--- src/rtl/mc_control_unit.sv ---
// rtl/mc_control_unit.sv - multi-cycle RISC-V style control unit (Moore FSM plus retired-instruction counter)
//
// Purpose: sequences the shared-memory multi-cycle datapath through fetch, decode,
// address, memory, execute, write-back and branch steps, and counts completed
// instructions.
//
// Ports:
//   clk, reset             rising-edge clock, asynchronous active-high reset
//   opcode, funct3,        instruction fields IR[6:0], IR[14:12], IR[30]
//   funct7_5
//   zero                   ALU zero flag (used by branch resolution)
//   PCWrite, IorD, MemRead, MemWrite, IRWrite, MemtoReg, RegWrite,
//   ALUSrcA, PCSource      1-bit datapath enables / mux selects
//   ALUSrcB                ALU B select: 00 B, 01 const 4, 10 imm
//   alu_control            0000 AND, 0001 OR, 0010 ADD, 0110 SUB, 1111 unsupported
//   state                  current state code
//   instr_retired          completed-instruction count (wraps)
module mc_control_unit (
  input  logic        clk,
  input  logic        reset,
  input  logic [6:0]  opcode,
  input  logic [2:0]  funct3,
  input  logic        funct7_5,
  input  logic        zero,
  output logic        PCWrite,
  output logic        IorD,
  output logic        MemRead,
  output logic        MemWrite,
  output logic        IRWrite,
  output logic        MemtoReg,
  output logic        RegWrite,
  output logic        ALUSrcA,
  output logic        PCSource,
  output logic [1:0]  ALUSrcB,
  output logic [3:0]  alu_control,
  output logic [3:0]  state,
  output logic [31:0] instr_retired
);

  typedef enum logic [3:0] {
    S_FETCH     = 4'd0,
    S_DECODE    = 4'd1,
    S_MEM_ADDR  = 4'd2,
    S_MEM_READ  = 4'd3,
    S_MEM_WB    = 4'd4,
    S_MEM_WRITE = 4'd5,
    S_EXEC_R    = 4'd6,
    S_EXEC_I    = 4'd7,
    S_ALU_WB    = 4'd8,
    S_BRANCH    = 4'd9
  } state_t;

  localparam logic [6:0] OP_LOAD   = 7'b0000011;
  localparam logic [6:0] OP_STORE  = 7'b0100011;
  localparam logic [6:0] OP_RTYPE  = 7'b0110011;
  localparam logic [6:0] OP_ITYPE  = 7'b0010011;
  localparam logic [6:0] OP_BRANCH = 7'b1100011;

  localparam logic [3:0] ALU_AND = 4'b0000;
  localparam logic [3:0] ALU_OR  = 4'b0001;
  localparam logic [3:0] ALU_ADD = 4'b0010;
  localparam logic [3:0] ALU_SUB = 4'b0110;
  localparam logic [3:0] ALU_BAD = 4'b1111;

  state_t state_q;
  state_t state_d;

  // Raw write enables before reset gating.
  logic pc_write_s;
  logic mem_write_s;
  logic ir_write_s;
  logic reg_write_s;
  logic retire;

  always_ff @(posedge clk or posedge reset) begin
    if (reset) begin
      state_q <= S_FETCH;
    end else begin
      state_q <= state_d;
    end
  end

  always_comb begin
    state_d     = S_FETCH;
    pc_write_s  = 1'b0;
    mem_write_s = 1'b0;
    ir_write_s  = 1'b0;
    reg_write_s = 1'b0;
    IorD        = 1'b0;
    MemRead     = 1'b0;
    MemtoReg    = 1'b0;
    ALUSrcA     = 1'b0;
    PCSource    = 1'b0;
    ALUSrcB     = 2'b00;
    alu_control = ALU_ADD;

    case (state_q)
      S_FETCH: begin
        MemRead    = 1'b1;
        ir_write_s = 1'b1;
        ALUSrcB    = 2'b01;
        pc_write_s = 1'b1;
        state_d    = S_DECODE;
      end
      S_DECODE: begin
        // Branch target is precomputed into ALUOut here.
        ALUSrcB = 2'b10;
        case (opcode)
          OP_LOAD, OP_STORE: state_d = S_MEM_ADDR;
          OP_RTYPE:          state_d = S_EXEC_R;
          OP_ITYPE:          state_d = S_EXEC_I;
          OP_BRANCH:         state_d = S_BRANCH;
          default:           state_d = S_FETCH;
        endcase
      end
      S_MEM_ADDR: begin
        ALUSrcA = 1'b1;
        ALUSrcB = 2'b10;
        state_d = (opcode == OP_LOAD) ? S_MEM_READ : S_MEM_WRITE;
      end
      S_MEM_READ: begin
        MemRead = 1'b1;
        IorD    = 1'b1;
        state_d = S_MEM_WB;
      end
      S_MEM_WB: begin
        reg_write_s = 1'b1;
        MemtoReg    = 1'b1;
        state_d     = S_FETCH;
      end
      S_MEM_WRITE: begin
        mem_write_s = 1'b1;
        IorD        = 1'b1;
        state_d     = S_FETCH;
      end
      S_EXEC_R: begin
        ALUSrcA = 1'b1;
        case (funct3)
          3'b000:  alu_control = funct7_5 ? ALU_SUB : ALU_ADD;
          3'b111:  alu_control = ALU_AND;
          3'b110:  alu_control = ALU_OR;
          default: alu_control = ALU_BAD;
        endcase
        state_d = S_ALU_WB;
      end
      S_EXEC_I: begin
        // funct7_5 is part of the immediate here, so it must not select SUB.
        ALUSrcA = 1'b1;
        ALUSrcB = 2'b10;
        case (funct3)
          3'b000:  alu_control = ALU_ADD;
          3'b111:  alu_control = ALU_AND;
          3'b110:  alu_control = ALU_OR;
          default: alu_control = ALU_BAD;
        endcase
        state_d = S_ALU_WB;
      end
      S_ALU_WB: begin
        reg_write_s = 1'b1;
        state_d     = S_FETCH;
      end
      S_BRANCH: begin
        ALUSrcA     = 1'b1;
        alu_control = ALU_SUB;
        PCSource    = 1'b1;
        // zero comes from this cycle's compare, so PCWrite follows it combinationally.
        case (funct3)
          3'b000:  pc_write_s = zero;
          3'b001:  pc_write_s = ~zero;
          default: pc_write_s = 1'b0;
        endcase
        state_d = S_FETCH;
      end
      default: begin
        state_d = S_FETCH;
      end
    endcase
  end

  // Reset blocks every architectural write even before the async clear settles state.
  assign PCWrite  = pc_write_s  & ~reset;
  assign MemWrite = mem_write_s & ~reset;
  assign IRWrite  = ir_write_s  & ~reset;
  assign RegWrite = reg_write_s & ~reset;

  assign state = state_q;

  // Every terminal state hands back to FETCH, so leaving one completes an instruction.
  assign retire = (state_q == S_MEM_WB) || (state_q == S_MEM_WRITE) ||
                  (state_q == S_ALU_WB) || (state_q == S_BRANCH);

  always_ff @(posedge clk or posedge reset) begin
    if (reset) begin
      instr_retired <= 32'd0;
    end else if (retire) begin
      instr_retired <= instr_retired + 32'd1;
    end
  end

endmodule

--- config.mk ---
export PLATFORM = ihp-sg13g2
export DESIGN_NAME = mc_control_unit
export DESIGN_NICKNAME = d
export VERILOG_FILES = /design/src/rtl/mc_control_unit.sv
export SDC_FILE = /design/constraint.sdc
export NUM_CORES = 1
export LEC_CHECK = 0
export BUFFER_PORTS_ARGS = -buffer_cell sg13g2_buf_2
export CORE_ASPECT_RATIO = 1.2
export CORE_MARGIN = 24
export CORE_UTILIZATION = 30
export CTS_BUF_LIST = sg13g2_buf_8
export CTS_CLUSTER_DIAMETER = 30
export DETAILED_ROUTE_END_ITERATION = 16
export PLACE_DENSITY = 0.5
export SLEW_MARGIN = 0
export SYNTH_ARGS = -nofsm -noshare
export SYNTH_HDL_FRONTEND = slang
export SYNTH_SLANG_ARGS = --single-unit
--- constraint.sdc ---
create_clock -name clk -period 1.32 [get_ports clk]
set_clock_uncertainty 0.15 [all_clocks]
set_input_delay 0.264 -clock clk [delete_from_list [all_inputs] [get_ports clk]]
set_output_delay 0.264 -clock clk [all_outputs]
set_load 0.005 [all_outputs]
# --- Yosys cells after proc, flatten, opt, wreduce, memory -nomap -nowiden ---
# Cells that the tools add are included.
totals:
  regBits: 36
  word_cells: 56
  out_inout_bits: 51
  in_bits: 14
classes:
  bitwise_logic: 6
  mux: 18
  n_reduce_logical: 12
  n_eq_ne: 17
  add_sub_neg: 1
op_table:
  columns: ["cell", "n"]
  rows:
  - ["case mux 4 bit (3 select lines)", 3]
  - ["adder 32 x 1 -> 32 bit (second input constant)", 1]
  - ["case mux 4 bit (5 select lines)", 1]
  - ["equality test 4 x 3 -> 1 bit (second input constant)", 4]
  - ["case mux 4 bit (4 select lines)", 1]
  - ["equality test 7 x 6 -> 1 bit (second input constant)", 2]
  - ["OR reduction 2 bit", 5]
  - ["equality test 4 x 2 -> 1 bit (second input constant)", 2]
  - ["equality test 4 bit (second input constant)", 2]
  - ["two-way mux 1 bit", 8]
  - ["equality test 7 x 2 -> 1 bit (second input constant)", 1]
  - ["equality test 7 x 5 -> 1 bit (second input constant)", 1]
  - ["equality test 7 bit (second input constant)", 1]
  - ["equality test 3 bit (second input constant)", 2]
  - ["two-way mux 3 bit", 2]
  - ["bitwise AND 1 bit", 4]
  - ["equality test 4 x 1 -> 1 bit (second input constant)", 1]
  - ["logical NOT 4 bit", 1]
  - ["case mux 1 bit (2 select lines)", 2]
  - ["case mux 2 bit (2 select lines)", 1]
  - ["OR reduction 4 bit", 1]
  - ["equality test 3 x 1 -> 1 bit (second input constant)", 1]
  - ["logical NOT 3 bit", 1]
  - ["logical OR 1 bit", 3]
  - ["other kinds (2)", 3]

# --- Depth between registers and ports, before layout ---
# Gate-level depths: netlist of the first run.
logic_depth:
  word_depth: 4
  ltp_mapped: 6

# --- Least setup slack after synthesis of the first run ---
# Ideal clock, no wire load.
synth_path:
  kind: "input -> output"
  startpoint: "input reset"
  endpoint: "output IRWrite"
  t_arrival_ns: 1.002
  slack_ns: -0.096
  n_path_buf: 0
  cell_stages: 2
  cell_sequence: "inv_1 > and2_1"
synth_between:
  elab_chain_len: 2
synth_lines:
  columns: ["item", "line_no", "text"]
  rows:
  - ["start: declaration", "20", "input logic reset,"]
  - ["NOT 1 bit", "183", "assign IRWrite = ir_write_s & ~reset;"]
  - ["bitwise AND 1 bit", "183", null]
  - ["end: declaration", "29", "output logic IRWrite,"]
# No other way between the ends.

# --- Final worst setup path of the first run ---
layout_path:
  startpoint: "register state_q[1] (netlist: state[1])"
  endpoint: "output alu_control[2]"
layout_between:
  elab_chain_len: 2
layout_lines:
  columns: ["item", "line_no", "text"]
  rows:
  - ["start: declaration", "65", "state_t state_q;"]
  - ["start signal: assignment", "79", "state_q <= state_d;"]
  - ["equality test 4 bit or equality test 4 x 3 -> 1 bit (tied branches)", "97", "case (state_q)"]
  - ["case mux 4 bit (3 select lines) *", "97", null]
  - ["end: declaration", "35", "output logic [3:0] alu_control,"]
# Every way passes the cells marked *; elsewhere a longest branch is shown, timed or not.

==> results of run 1 <==
==> routing by layer <==
metal   routed length [um]  vias up  global-route usage
Metal1                   -      978                   -
Metal2                5022      732              0.1265
Metal3                3267       10             0.06817
Metal4                  47        0                   0
Metal5                   0        -                   0
==> synthesized netlist by cell type <==
master           instances
sg13g2_a21o_1            1
sg13g2_a21oi_1           4
sg13g2_a221oi_1          1
sg13g2_and2_1           10
sg13g2_and3_1            7
sg13g2_and4_1            5
sg13g2_buf_1             5
sg13g2_buf_2             2
sg13g2_buf_8             3
sg13g2_dfrbpq_1         36
sg13g2_inv_1             3
sg13g2_nand2_1          13
sg13g2_nand2b_1          5
sg13g2_nand3_1          10
sg13g2_nand3b_1          1
sg13g2_nand4_1          19
sg13g2_nor2_1            8
sg13g2_nor2b_1           4
sg13g2_nor3_1            8
sg13g2_nor4_1            7
sg13g2_nor4_2            1
sg13g2_o21ai_1           1
sg13g2_or2_1             4
sg13g2_or4_1             2
sg13g2_xnor2_1          26
sg13g2_xor2_1           10
==> layout make-up <==
class	count	area (sq um)
Timing Repair Buffer	127	1150
Sequential cell	36	1771
Fill cell	697	6283
Clock inverter	4	21.77
Clock buffer	9	212.3
Inverter	3	18.14
Multi-Input combinational cell	147	1756
==> report_power, final <==
part | internal [uW] | switching (uW) | total (uW)
logic | 203 | 185 | 388
registers | 1550 | 32.6 | 1580
clock network | 509 | 311 | 820
total | 2260 | 528 | 2790
==> flip-flops by register name, indices dropped and copies added, names as in the netlist <==
signal	count
state	4
instr_retired	32
==> worst max path at each step <==
stage | endpoint | slack, ns | cells past startpoint
floorplan | instr_retired[23]$_DFFE_PP0P_ | -0.01 | 5
global placement | instr_retired[18]$_DFFE_PP0P_ | 0.05 | 5
detailed placement | instr_retired[14]$_DFFE_PP0P_ | 0.005 | 5
CTS | alu_control[2] | -0.01 | 6
global route | alu_control[2] | -0.09 | 5
finish | alu_control[2] | -0.02 | 5
==> metrics by stage <==
step           instances  area, sq um  worst slack [ns]   TNS, ns    util
2_1_floorplan        196         3536          -0.01325  -0.05258       -
3_3_place_gp         294         4340           0.05114         0  0.3871
3_5_place_dp         294         4340          0.004605         0  0.3871
4_1_cts              318         4736          -0.01329  -0.02804  0.4223
5_1_grt              326         4930          -0.09109   -0.6899  0.4396
6_report             326         4930          -0.01506  -0.04281  0.4396
==> timing repair <==
action	CTS	global route
pin swaps	5	7
setup endpoints to repair	13	36
resized for setup	14	23
hold buffers	0	0
setup buffers	11	11
==> cells by family after synthesis <==
group	after synthesis	synth area share
AO/OA/AOI/OAI	7	0.02054
XOR/XNOR	36	0.1479
buffers and inverters	13	0.04006
flip-flops	36	0.4992
AND/OR/NAND/NOR	104	0.2922
==> qor.log, run 1 <==
INFO  outcome        run_status=finished with violations
INFO  outcome        failed_checks=negative setup slack
INFO  critical_path  crit-reg2reg-capture=state[3]$_DFF_PP0_
INFO  layout         design.final.nets=338
INFO  critical_path  critical_path.cell_chain=nand2b_2 -> nor3_2 -> buf_1 -> or2_1 -> buf_2
INFO  global_route   vias_in_the_first_global_route=1839
INFO  pwr            p_per_area=566.4nW/um^2
INFO  route          drt_iter0_markers=132
INFO  clock_tree     htreeDepth=3
INFO  layout         most-common-layout-cells=sg13g2_buf_2, sg13g2_buf_1, sg13g2_dfrbpq_1, sg13g2_xnor2_1, sg13g2_nand4_1
INFO  global_route   global_route.overflow_total=0
INFO  synthesis      synthesized_instance_count=196
INFO  pwr            design_power=2792uW
INFO  global_route   first_pass_grt_wire_length=12640um
INFO  global_route   number_of_antenna_violations_at_the_first_check_in_global_routing=0
INFO  timing         timing.final.hold_violations=0
INFO  route          via_count=1720
INFO  critical_path  critical_path.slowest_cell=sg13g2_dfrbpq_2
INFO  critical_path  critPathMaxStageDelay=0.22ns
INFO  critical_path  reg2reg_depth=12
INFO  synthesis      yosysWarningCount=1
INFO  floorplanning  floorplan.die.width=147.1um
INFO  timing         slew_headroom=0.9081
INFO  timing         report.final.setup_viol=4
INFO  pwr            peakVddDrop=0.01466V
INFO  clock_tree     cts.reportedPaths.clkPinSlew=0.03ns
INFO  critical_path  timing.critical_path.arrival=0.92ns
INFO  clock_tree     clk-insertion-delay-late=0.17ns
INFO  hold_path      hold_path_class=reg -> reg
INFO  timing         tightest_slew=0.2304ns
INFO  synthesis      syn_area=3533squm
INFO  synthesis      synth_cell_types=26
INFO  critical_path  critPathBufInv=2
INFO  critical_path  end_kind=output port
INFO  placed_design  gp_congestion=0.5200
INFO  critical_path  timing.critical_path.from_type=register
INFO  critical_path  r2r_start=state[2]$_DFF_PP0_
INFO  floorplanning  floorplan.initialDensity=0.3150
INFO  layout         ratio_of_cells_with_drive_above_1_in_the_final_layout=0.3436
INFO  clock_tree     tritoncts=done
INFO  layout         num_antenna_cells=0
INFO  run            cap_violations=0
INFO  floorplanning  num_tap_cells=0
INFO  timing         fmax=749.0MHz
INFO  floorplanning  design.die.area=24540squm
INFO  floorplanning  row_count=30
INFO  pwr            p_leak=0.4184uW
INFO  hold_path      worst_hold_startpoint=instr_retired[31]$_DFFE_PP0P_
INFO  placed_design  numPortBuffers=64
INFO  synthesis      synth.area.top_cells=sg13g2_dfrbpq_1, sg13g2_xnor2_1, sg13g2_nand4_1
INFO  timing         final.min_clock_period=1.335ns
INFO  route          routed_wl=8338um
INFO  timing         grt_setup_unrepaired=yes
INFO  hold_path      worstHoldPathCells=1
INFO  floorplanning  floorplan.die.height=166.9um
INFO  clock_tree     cts.sinks=36
INFO  clock_tree     tritoncts.num_buffers=9
INFO  route          drtAntennaViolNets=0
INFO  timing         final.hold.worst_slack=0.1296ns
INFO  layout         areaGrowthSynthToFinish=39.55%
INFO  layout         layout_commonest_cell=sg13g2_buf_2
INFO  placed_design  hpwl=6343um
INFO  global_route   pin_count_of_the_biggest_net_entering_global_routing=9
INFO  critical_path  cp.required=0.91ns
INFO  timing         drv_fanout=0
INFO  timing         slew_viol_final=0
INFO  route          number_of_iterations_in_the_first_detailed_routing_pass=4
INFO  critical_path  maximum_fanout_along_the_worst_path=7
INFO  critical_path  worst-r2r-setup-slack=0.03ns
INFO  global_route   grt_use_total=0.04707
INFO  timing         setup_ws=-0.01506ns
INFO  clock_tree     ctsRootBufferMaster=sg13g2_buf_8
INFO  route          drt_drc_violations_left=0
INFO  timing         share_of_the_clock_period_used_by_the_worst_path_after_layout=1.011
INFO  route          vias_per_cell=5.276
INFO  critical_path  path_delay_family=simple AND/OR/NAND/NOR gates
INFO  synthesis      netlist.area_leader.share=0.4992
INFO  hold_path      worst_case_hold_path_end_point=instr_retired[31]$_DFFE_PP0P_
INFO  floorplanning  design.portCount=65
INFO  critical_path  path_class=reg -> out
INFO  floorplanning  core_area=11210squm
INFO  synthesis      post_synth.cell_area_avg=18.02squm
INFO  clock_tree     cts_buffer_depth=2
INFO  synthesis      yosys_register_bits=36
INFO  synthesis      synth-seq-area-share=0.4992
INFO  critical_path  timing.critical_path.from=state[1]$_DFF_PP0_
INFO  synthesis      synth.net_count=210
INFO  route          avgRoutedWirePerCell=25.58um
INFO  synthesis      yosys.area.top_type=sg13g2_dfrbpq_1
No activity file was read; power rests on OpenSTA's default activity.
==> inputs of run 2 (changes only) <==
--- a/config.mk
+++ b/config.mk
@@ -8,11 +8,11 @@
 export BUFFER_PORTS_ARGS = -buffer_cell sg13g2_buf_2
 export CORE_ASPECT_RATIO = 1.2
 export CORE_MARGIN = 24
-export CORE_UTILIZATION = 30
+export CORE_UTILIZATION = 45
 export CTS_BUF_LIST = sg13g2_buf_8
 export CTS_CLUSTER_DIAMETER = 30
 export DETAILED_ROUTE_END_ITERATION = 16
-export PLACE_DENSITY = 0.5
+export PLACE_DENSITY = 0.71
 export SLEW_MARGIN = 0
 export SYNTH_ARGS = -nofsm -noshare
 export SYNTH_HDL_FRONTEND = slang
==> run 2 against run 1 <==
The run now ends clean. Clock power decreased by 2.8%. Setup slack improved by 0.022 ns. Critical path depth unchanged. Sequential cell count unchanged. Combinational power decreased by 10%. Critical endpoint is now ALUSrcA.
==> qor.log, run 2 (synthesis gave the netlist of run 1 again) <==
INFO  timing         grt_setup_unrepaired=yes
INFO  layout         largest_register_ff_count=32
INFO  route          via_count=1765
INFO  pwr            switching_share=0.1796
INFO  clock_tree     htreeDepth=3
INFO  timing         setup_ws=0.007085ns
INFO  pwr            p_per_area=559.2nW/um^2
INFO  hold_path      worst_case_hold_path_end_point=instr_retired[31]$_DFFE_PP0P_
INFO  critical_path  maximum_fanout_along_the_worst_path=7
INFO  floorplanning  design.die.area=18700squm
INFO  timing         timing.final.hold_violations=0
INFO  floorplanning  row_count=25
INFO  timing         report.final.setup_viol=0
INFO  layout         most-common-layout-cells=sg13g2_buf_2, sg13g2_buf_1, sg13g2_dfrbpq_1, sg13g2_xnor2_1, sg13g2_nand4_1
INFO  clock_tree     tritoncts=done
INFO  route          routed.top_layer=Metal4
INFO  clock_tree     ctsRootBufferMaster=sg13g2_buf_8
INFO  layout         final_core_utilization=0.6388
INFO  floorplanning  design.portCount=65
INFO  pwr            power_frac_comb=0.128
INFO  critical_path  r2r_start=state[1]$_DFF_PP0_
INFO  layout         num_antenna_cells=0
INFO  timing         final.min_clock_period=1.313ns
INFO  clock_tree     cts_buffer_depth=2
INFO  layout         ratio_of_cells_with_drive_above_1_in_the_final_layout=0.3117
INFO  hold_path      worst_hold_startpoint=instr_retired[31]$_DFFE_PP0P_
INFO  global_route   global_route.overflow_total=0
INFO  layout         multiInputGateArea=1709squm
INFO  critical_path  end_kind=output port
INFO  layout         ff_latch_area=1769squm
INFO  pwr            power_report.internal_total=2233uW
INFO  global_route   number_of_antenna_violations_at_the_first_check_in_global_routing=0
INFO  global_route   vias_in_the_first_global_route=1743
INFO  critical_path  cp.required=0.91ns
INFO  clock_tree     clk-insertion-delay-late=0.17ns
INFO  clock_tree     tritoncts.num_buffers=9
INFO  critical_path  path_class=reg -> out
INFO  pwr            p_leak=0.2022uW
INFO  floorplanning  floorplan.die.height=145.1um
INFO  hold_path      worstHoldPathCells=1
INFO  layout         fill_cell_total_of_the_finished_layout=399
INFO  timing         share_of_the_clock_period_used_by_the_worst_path_after_layout=0.9946
INFO  clock_tree     cts.sinks=36
INFO  layout         design.final.nets=336
INFO  route          drtAntennaViolNets=0
INFO  floorplanning  floorplan.die.width=128.9um
INFO  route          avgRoutedWirePerCell=23.09um
INFO  critical_path  crit-reg2reg-capture=instr_retired[28]$_DFFE_PP0P_
INFO  layout         layout_commonest_cell=sg13g2_buf_2
INFO  layout         areaGrowthSynthToFinish=37.80%
INFO  layout         largest-register=instr_retired
INFO  critical_path  timing.critical_path.arrival=0.90ns
INFO  floorplanning  num_tap_cells=0
INFO  placed_design  hpwl=5872um
INFO  critical_path  timing.critical_path.from_type=register
INFO  placed_design  dpl_worst_slack=0.05303ns
INFO  critical_path  critPathBufInv=2
INFO  timing         fmax=761.7MHz
INFO  route          dr_wl_metal3=3081um
INFO  pwr            power.switching=489.0uW
INFO  route          drt_drc_violations_left=0
INFO  pwr            design_power=2722uW
INFO  run            cap_violations=0
INFO  timing         slew_viol_final=0
INFO  route          number_of_iterations_in_the_first_detailed_routing_pass=5
INFO  global_route   first_pass_grt_wire_length=11320um
INFO  route          detailroute.wirelength.metal4=104um
INFO  critical_path  worst-r2r-setup-slack=0.05ns
INFO  placed_design  numPortBuffers=64
INFO  outcome        run_status=finished clean
INFO  timing         slew_headroom=0.8860
INFO  critical_path  critical_path.slowest_cell=sg13g2_dfrbpq_2
INFO  critical_path  critical_path.cell_chain=nand2b_2 -> nor3_2 -> buf_1 -> nand2b_1 -> buf_2
INFO  pwr            pwr-share-clk=0.293
INFO  floorplanning  core_area=7620squm
INFO  pwr            peakVddDrop=0.005528V
INFO  floorplanning  floorplan.initialDensity=0.4636
INFO  critical_path  critPathMaxStageDelay=0.21ns
INFO  route          routed_wl=7480um
INFO  timing         tightest_slew=0.2860ns
INFO  route          drt-metal2-wl=4295um
INFO  placed_design  gp_congestion=0.5253
INFO  route          vias_per_cell=5.448
INFO  clock_tree     cts.reportedPaths.clkPinSlew=0.03ns
INFO  route          drt_iter0_markers=106
INFO  pwr            seq_power_share=0.580
INFO  timing         drv_fanout=0
INFO  critical_path  reg2reg_depth=7
INFO  hold_path      hold_path_class=reg -> reg
INFO  global_route   pin_count_of_the_biggest_net_entering_global_routing=9
INFO  critical_path  path_delay_family=simple AND/OR/NAND/NOR gates
INFO  global_route   grt_use_total=0.05503
## run 2: worst max-delay path by stage
stage,from,to,cells past startpoint
2_1_floorplan,state[3]$_DFF_PP0_,instr_retired[23]$_DFFE_PP0P_,5
3_3_place_gp,state[1]$_DFF_PP0_,IRWrite,4
3_5_place_dp,state[3]$_DFF_PP0_,instr_retired[18]$_DFFE_PP0P_,6
4_1_cts,state[2]$_DFF_PP0_,alu_control[3],6
5_1_grt,state[1]$_DFF_PP0_,PCWrite,5
6_report,state[1]$_DFF_PP0_,ALUSrcA,5
## run 2: per-layer routing
| layer | vias to the layer above | track usage |
|---|---|---|
| Metal5 | - | 0 |
| Metal4 | 0 | 0 |
| Metal3 | 28 | 0.08101 |
| Metal1 | 979 | - |
| Metal2 | 758 | 0.1452 |
## run 2: power by group through the flow
stage	sequential (uW)	clock, uW	combinational (uW)
5_1_grt	1580	862	391
3_5_place_dp	1590	0	323
3_3_place_gp	1580	0	319
2_1_floorplan	1590	0	146
4_1_cts	1570	813	333
6_report	1580	797	348
## run 2: cell type report
type,instances,area share
Clock buffer,9,0.04361
Clock inverter,4,0.004473
Inverter,3,0.003727
Multi-Input combinational cell,147,0.3511
Sequential cell,36,0.3634
Timing Repair Buffer,125,0.2337
## run 2: through the flow
stage	cell area (sq um)	hold slack (ns)	setup TNS [ns]	std cells
6_report	4868	0.1303	0	324
5_1_grt	4868	0.1420	-0.5695	324
4_1_cts	4656	0.1325	0	310
3_5_place_dp	4360	0.1260	0	295
3_3_place_gp	4360	0.1160	0	295
2_1_floorplan	3536	0.1135	-0.05258	196
## run 2: what timing repair did
action / in CTS / in global routing
gates cloned: 0 / 0
setup endpoints to repair: 10 / 26
hold buffers: 0 / 0
setup buffers: 2 / 15
resized for setup: 10 / 14
pin swaps: 0 / 12
==> inputs of run 3 (changes only) <==
--- a/config.mk
+++ b/config.mk
@@ -8,11 +8,11 @@
 export BUFFER_PORTS_ARGS = -buffer_cell sg13g2_buf_2
 export CORE_ASPECT_RATIO = 1.2
 export CORE_MARGIN = 24
-export CORE_UTILIZATION = 45
+export CORE_UTILIZATION = 44
 export CTS_BUF_LIST = sg13g2_buf_8
 export CTS_CLUSTER_DIAMETER = 30
 export DETAILED_ROUTE_END_ITERATION = 16
-export PLACE_DENSITY = 0.71
+export PLACE_DENSITY = 0.7
 export SLEW_MARGIN = 0
 export SYNTH_ARGS = -nofsm -noshare
 export SYNTH_HDL_FRONTEND = slang
==> run 3 against run 2 <==
Fmax is essentially flat. Setup slack about the same. Global-route usage up 0.25 points. Total power grew 1.9%. Non-clock buffer count down 8. Final cell count shrank 1.5%.
==> qor.log, run 3 (synthesis gave the netlist of run 1 again) <==
INFO  layout         largest-register=instr_retired
INFO  floorplanning  design.die.area=18970squm
INFO  critical_path  critPathMaxStageDelay=0.19ns
INFO  layout         fill_cell_total_of_the_finished_layout=405
INFO  route          avgRoutedWirePerCell=24.95um
INFO  hold_path      worst_case_hold_path_end_point=instr_retired[31]$_DFFE_PP0P_
INFO  route          drt_iter0_markers=111
INFO  layout         design.final.nets=328
INFO  global_route   global_route.overflow_total=0
INFO  clock_tree     htreeDepth=3
INFO  pwr            peakVddDrop=0.007316V
INFO  floorplanning  floorplan.die.height=146.2um
INFO  timing         drv_fanout=0
INFO  clock_tree     tritoncts=done
INFO  route          drtAntennaViolNets=0
INFO  pwr            p_per_area=572.7nW/um^2
INFO  critical_path  r2r_start=state[3]$_DFF_PP0_
INFO  global_route   gr-usage-metal4=0
INFO  floorplanning  design.portCount=65
INFO  timing         final.min_clock_period=1.313ns
INFO  run            cap_violations=0
INFO  timing         setup_total_neg_slack=0ns
INFO  global_route   first_pass_grt_wire_length=12270um
INFO  critical_path  worst-r2r-setup-slack=0.08ns
INFO  clock_tree     cts.sinks=36
INFO  layout         num_antenna_cells=0
INFO  global_route   pin_count_of_the_biggest_net_entering_global_routing=9
INFO  timing         slew_viol_final=0
INFO  route          drt_drc_violations_left=0
INFO  layout         most-common-layout-cells=sg13g2_buf_2, sg13g2_buf_1, sg13g2_dfrbpq_1, sg13g2_xnor2_1, sg13g2_nand4_1
INFO  global_route   busiest_layer=Metal2
INFO  critical_path  reg2reg_depth=5
INFO  global_route   groute.layer.metal2.usage=0.1571
INFO  critical_path  critical_path.cell_chain=buf_8 -> nor2b_2 -> nand2_2 -> a221oi_1 -> or2_1 -> buf_2
INFO  pwr            p_leak=0.2097uW
INFO  critical_path  maximum_fanout_along_the_worst_path=5
INFO  timing         share_of_the_clock_period_used_by_the_worst_path_after_layout=0.9945
INFO  clock_tree     cts.reportedPaths.clkPinSlew=0.03ns
INFO  timing         slew_headroom=0.9117
INFO  critical_path  crit-reg2reg-capture=instr_retired[12]$_DFFE_PP0P_
INFO  route          via_count=1776
INFO  timing         fmax=761.8MHz
INFO  outcome        run_status=finished clean
INFO  placed_design  gp_congestion=0.5199
INFO  clock_tree     ctsRootBufferMaster=sg13g2_buf_8
INFO  hold_path      worstHoldPathCells=1
INFO  global_route   metal3_usage=0.08236
INFO  route          routed_wl=7958um
INFO  floorplanning  row_count=25
INFO  hold_path      worst_hold_startpoint=instr_retired[31]$_DFFE_PP0P_
INFO  critical_path  critical_path.slowest_cell=sg13g2_dfrbpq_2
INFO  global_route   number_of_antenna_violations_at_the_first_check_in_global_routing=0
INFO  layout         areaGrowthSynthToFinish=37.13%
INFO  floorplanning  floorplan.initialDensity=0.4581
INFO  placed_design  place.detailed.instances=291
INFO  floorplanning  core_area=7711squm
INFO  placed_design  numPortBuffers=64
INFO  clock_tree     cts_buffer_depth=2
INFO  pwr            design_power=2774uW
INFO  layout         ratio_of_cells_with_drive_above_1_in_the_final_layout=0.3386
INFO  timing         report.final.setup_viol=0
INFO  hold_path      hold_path_class=reg -> reg
INFO  critical_path  timing.critical_path.arrival=0.90ns
INFO  critical_path  path_class=reg -> out
INFO  clock_tree     tritoncts.num_buffers=9
INFO  timing         grt_setup_unrepaired=yes
INFO  layout         finalNonFillerCells=319
INFO  layout         largest_register_ff_count=32
INFO  floorplanning  num_tap_cells=0
INFO  critical_path  timing.critical_path.from_type=register
INFO  global_route   grt_use_total=0.05757
INFO  critical_path  end_kind=output port
INFO  route          vias_per_cell=5.567
INFO  placed_design  hpwl=6148um
INFO  timing         tightest_slew=0.2214ns
INFO  global_route   vias_in_the_first_global_route=1827
INFO  floorplanning  floorplan.die.width=129.8um
INFO  route          number_of_iterations_in_the_first_detailed_routing_pass=4
INFO  layout         layout_commonest_cell=sg13g2_buf_2
INFO  timing         timing.final.hold_violations=0
INFO  critical_path  cp.required=0.91ns
INFO  clock_tree     clk-insertion-delay-late=0.17ns
INFO  critical_path  timing.critical_path.from=state[2]$_DFF_PP0_
INFO  timing         final.hold.worst_slack=0.1269ns
==> run 3: changes by cell type in the layout (fill, tap and decap cells not counted), moves of 2 or more <==
cell,previous run,this run
sg13g2_buf_1,50,38
sg13g2_buf_4,0,7
sg13g2_inv_1,6,9
sg13g2_nor4_1,3,1
sg13g2_nor4_2,5,7
==> run 3: final cells by class <==
class,count,area [sq um],share of cell area
clock buffers,9,212.3,0.04382
clock inverters,7,38.10,0.007865
inverters,3,18.14,0.003745
multi-input cells,147,1733,0.3577
flip-flops and latches,36,1769,0.3652
repair buffers,117,1074,0.2217
==> run 3: layer usage <==
layer   part of all wire  routed length, um
Metal2              0.59               4683
Metal5                 0                  0
Metal3              0.40               3172
Metal4             0.013                102
==> run 3: what timing repair did <==
| item | 4_1_cts | 5_1_grt |
|---|---|---|
| pin swaps | 0 | 15 |
| endpoints found under the setup margin | 11 | 25 |
| setup buffers | 1 | 11 |
| hold buffers | 0 | 0 |
| resized for setup | 12 | 23 |
==> run 3: how the worst max path moves through the flow <==
stage                                          to  depth (start not counted)  slack (ns)
floorplan           instr_retired[23]$_DFFE_PP0P_                          5       -0.01
global placement    instr_retired[18]$_DFFE_PP0P_                          5        0.08
detailed placement  instr_retired[14]$_DFFE_PP0P_                          5        0.03
CTS                                alu_control[3]                          6       0.001
global route                              ALUSrcA                          5       -0.07
finish                             alu_control[2]                          6       0.007
==> run 3: through the flow <==
stage	area [sq um]	worst slack [ns]	util
floorplan	3536	-0.01325	-
detailed placement	4316	0.02520	0.5598
global route	4844	-0.07047	0.6282
finish	4844	0.007238	0.6282
global placement	4316	0.07524	0.5598
CTS	4627	0.001136	0.6000
==> run 3: critical path: cells and delay by family (launching register included) <==
family	cells	cell delay [ns]
AND/OR/NAND/NOR	3	0.28
buffers and inverters	2	0.15
flip-flops	1	0.19
AO/OA/AOI/OAI	1	0.10
==> run 3: power by group <==
part	switching, uW	internal, uW	total [uW]
Clock	305	516	820
Sequential	28.2	1550	1580
Combinational	186	191	377
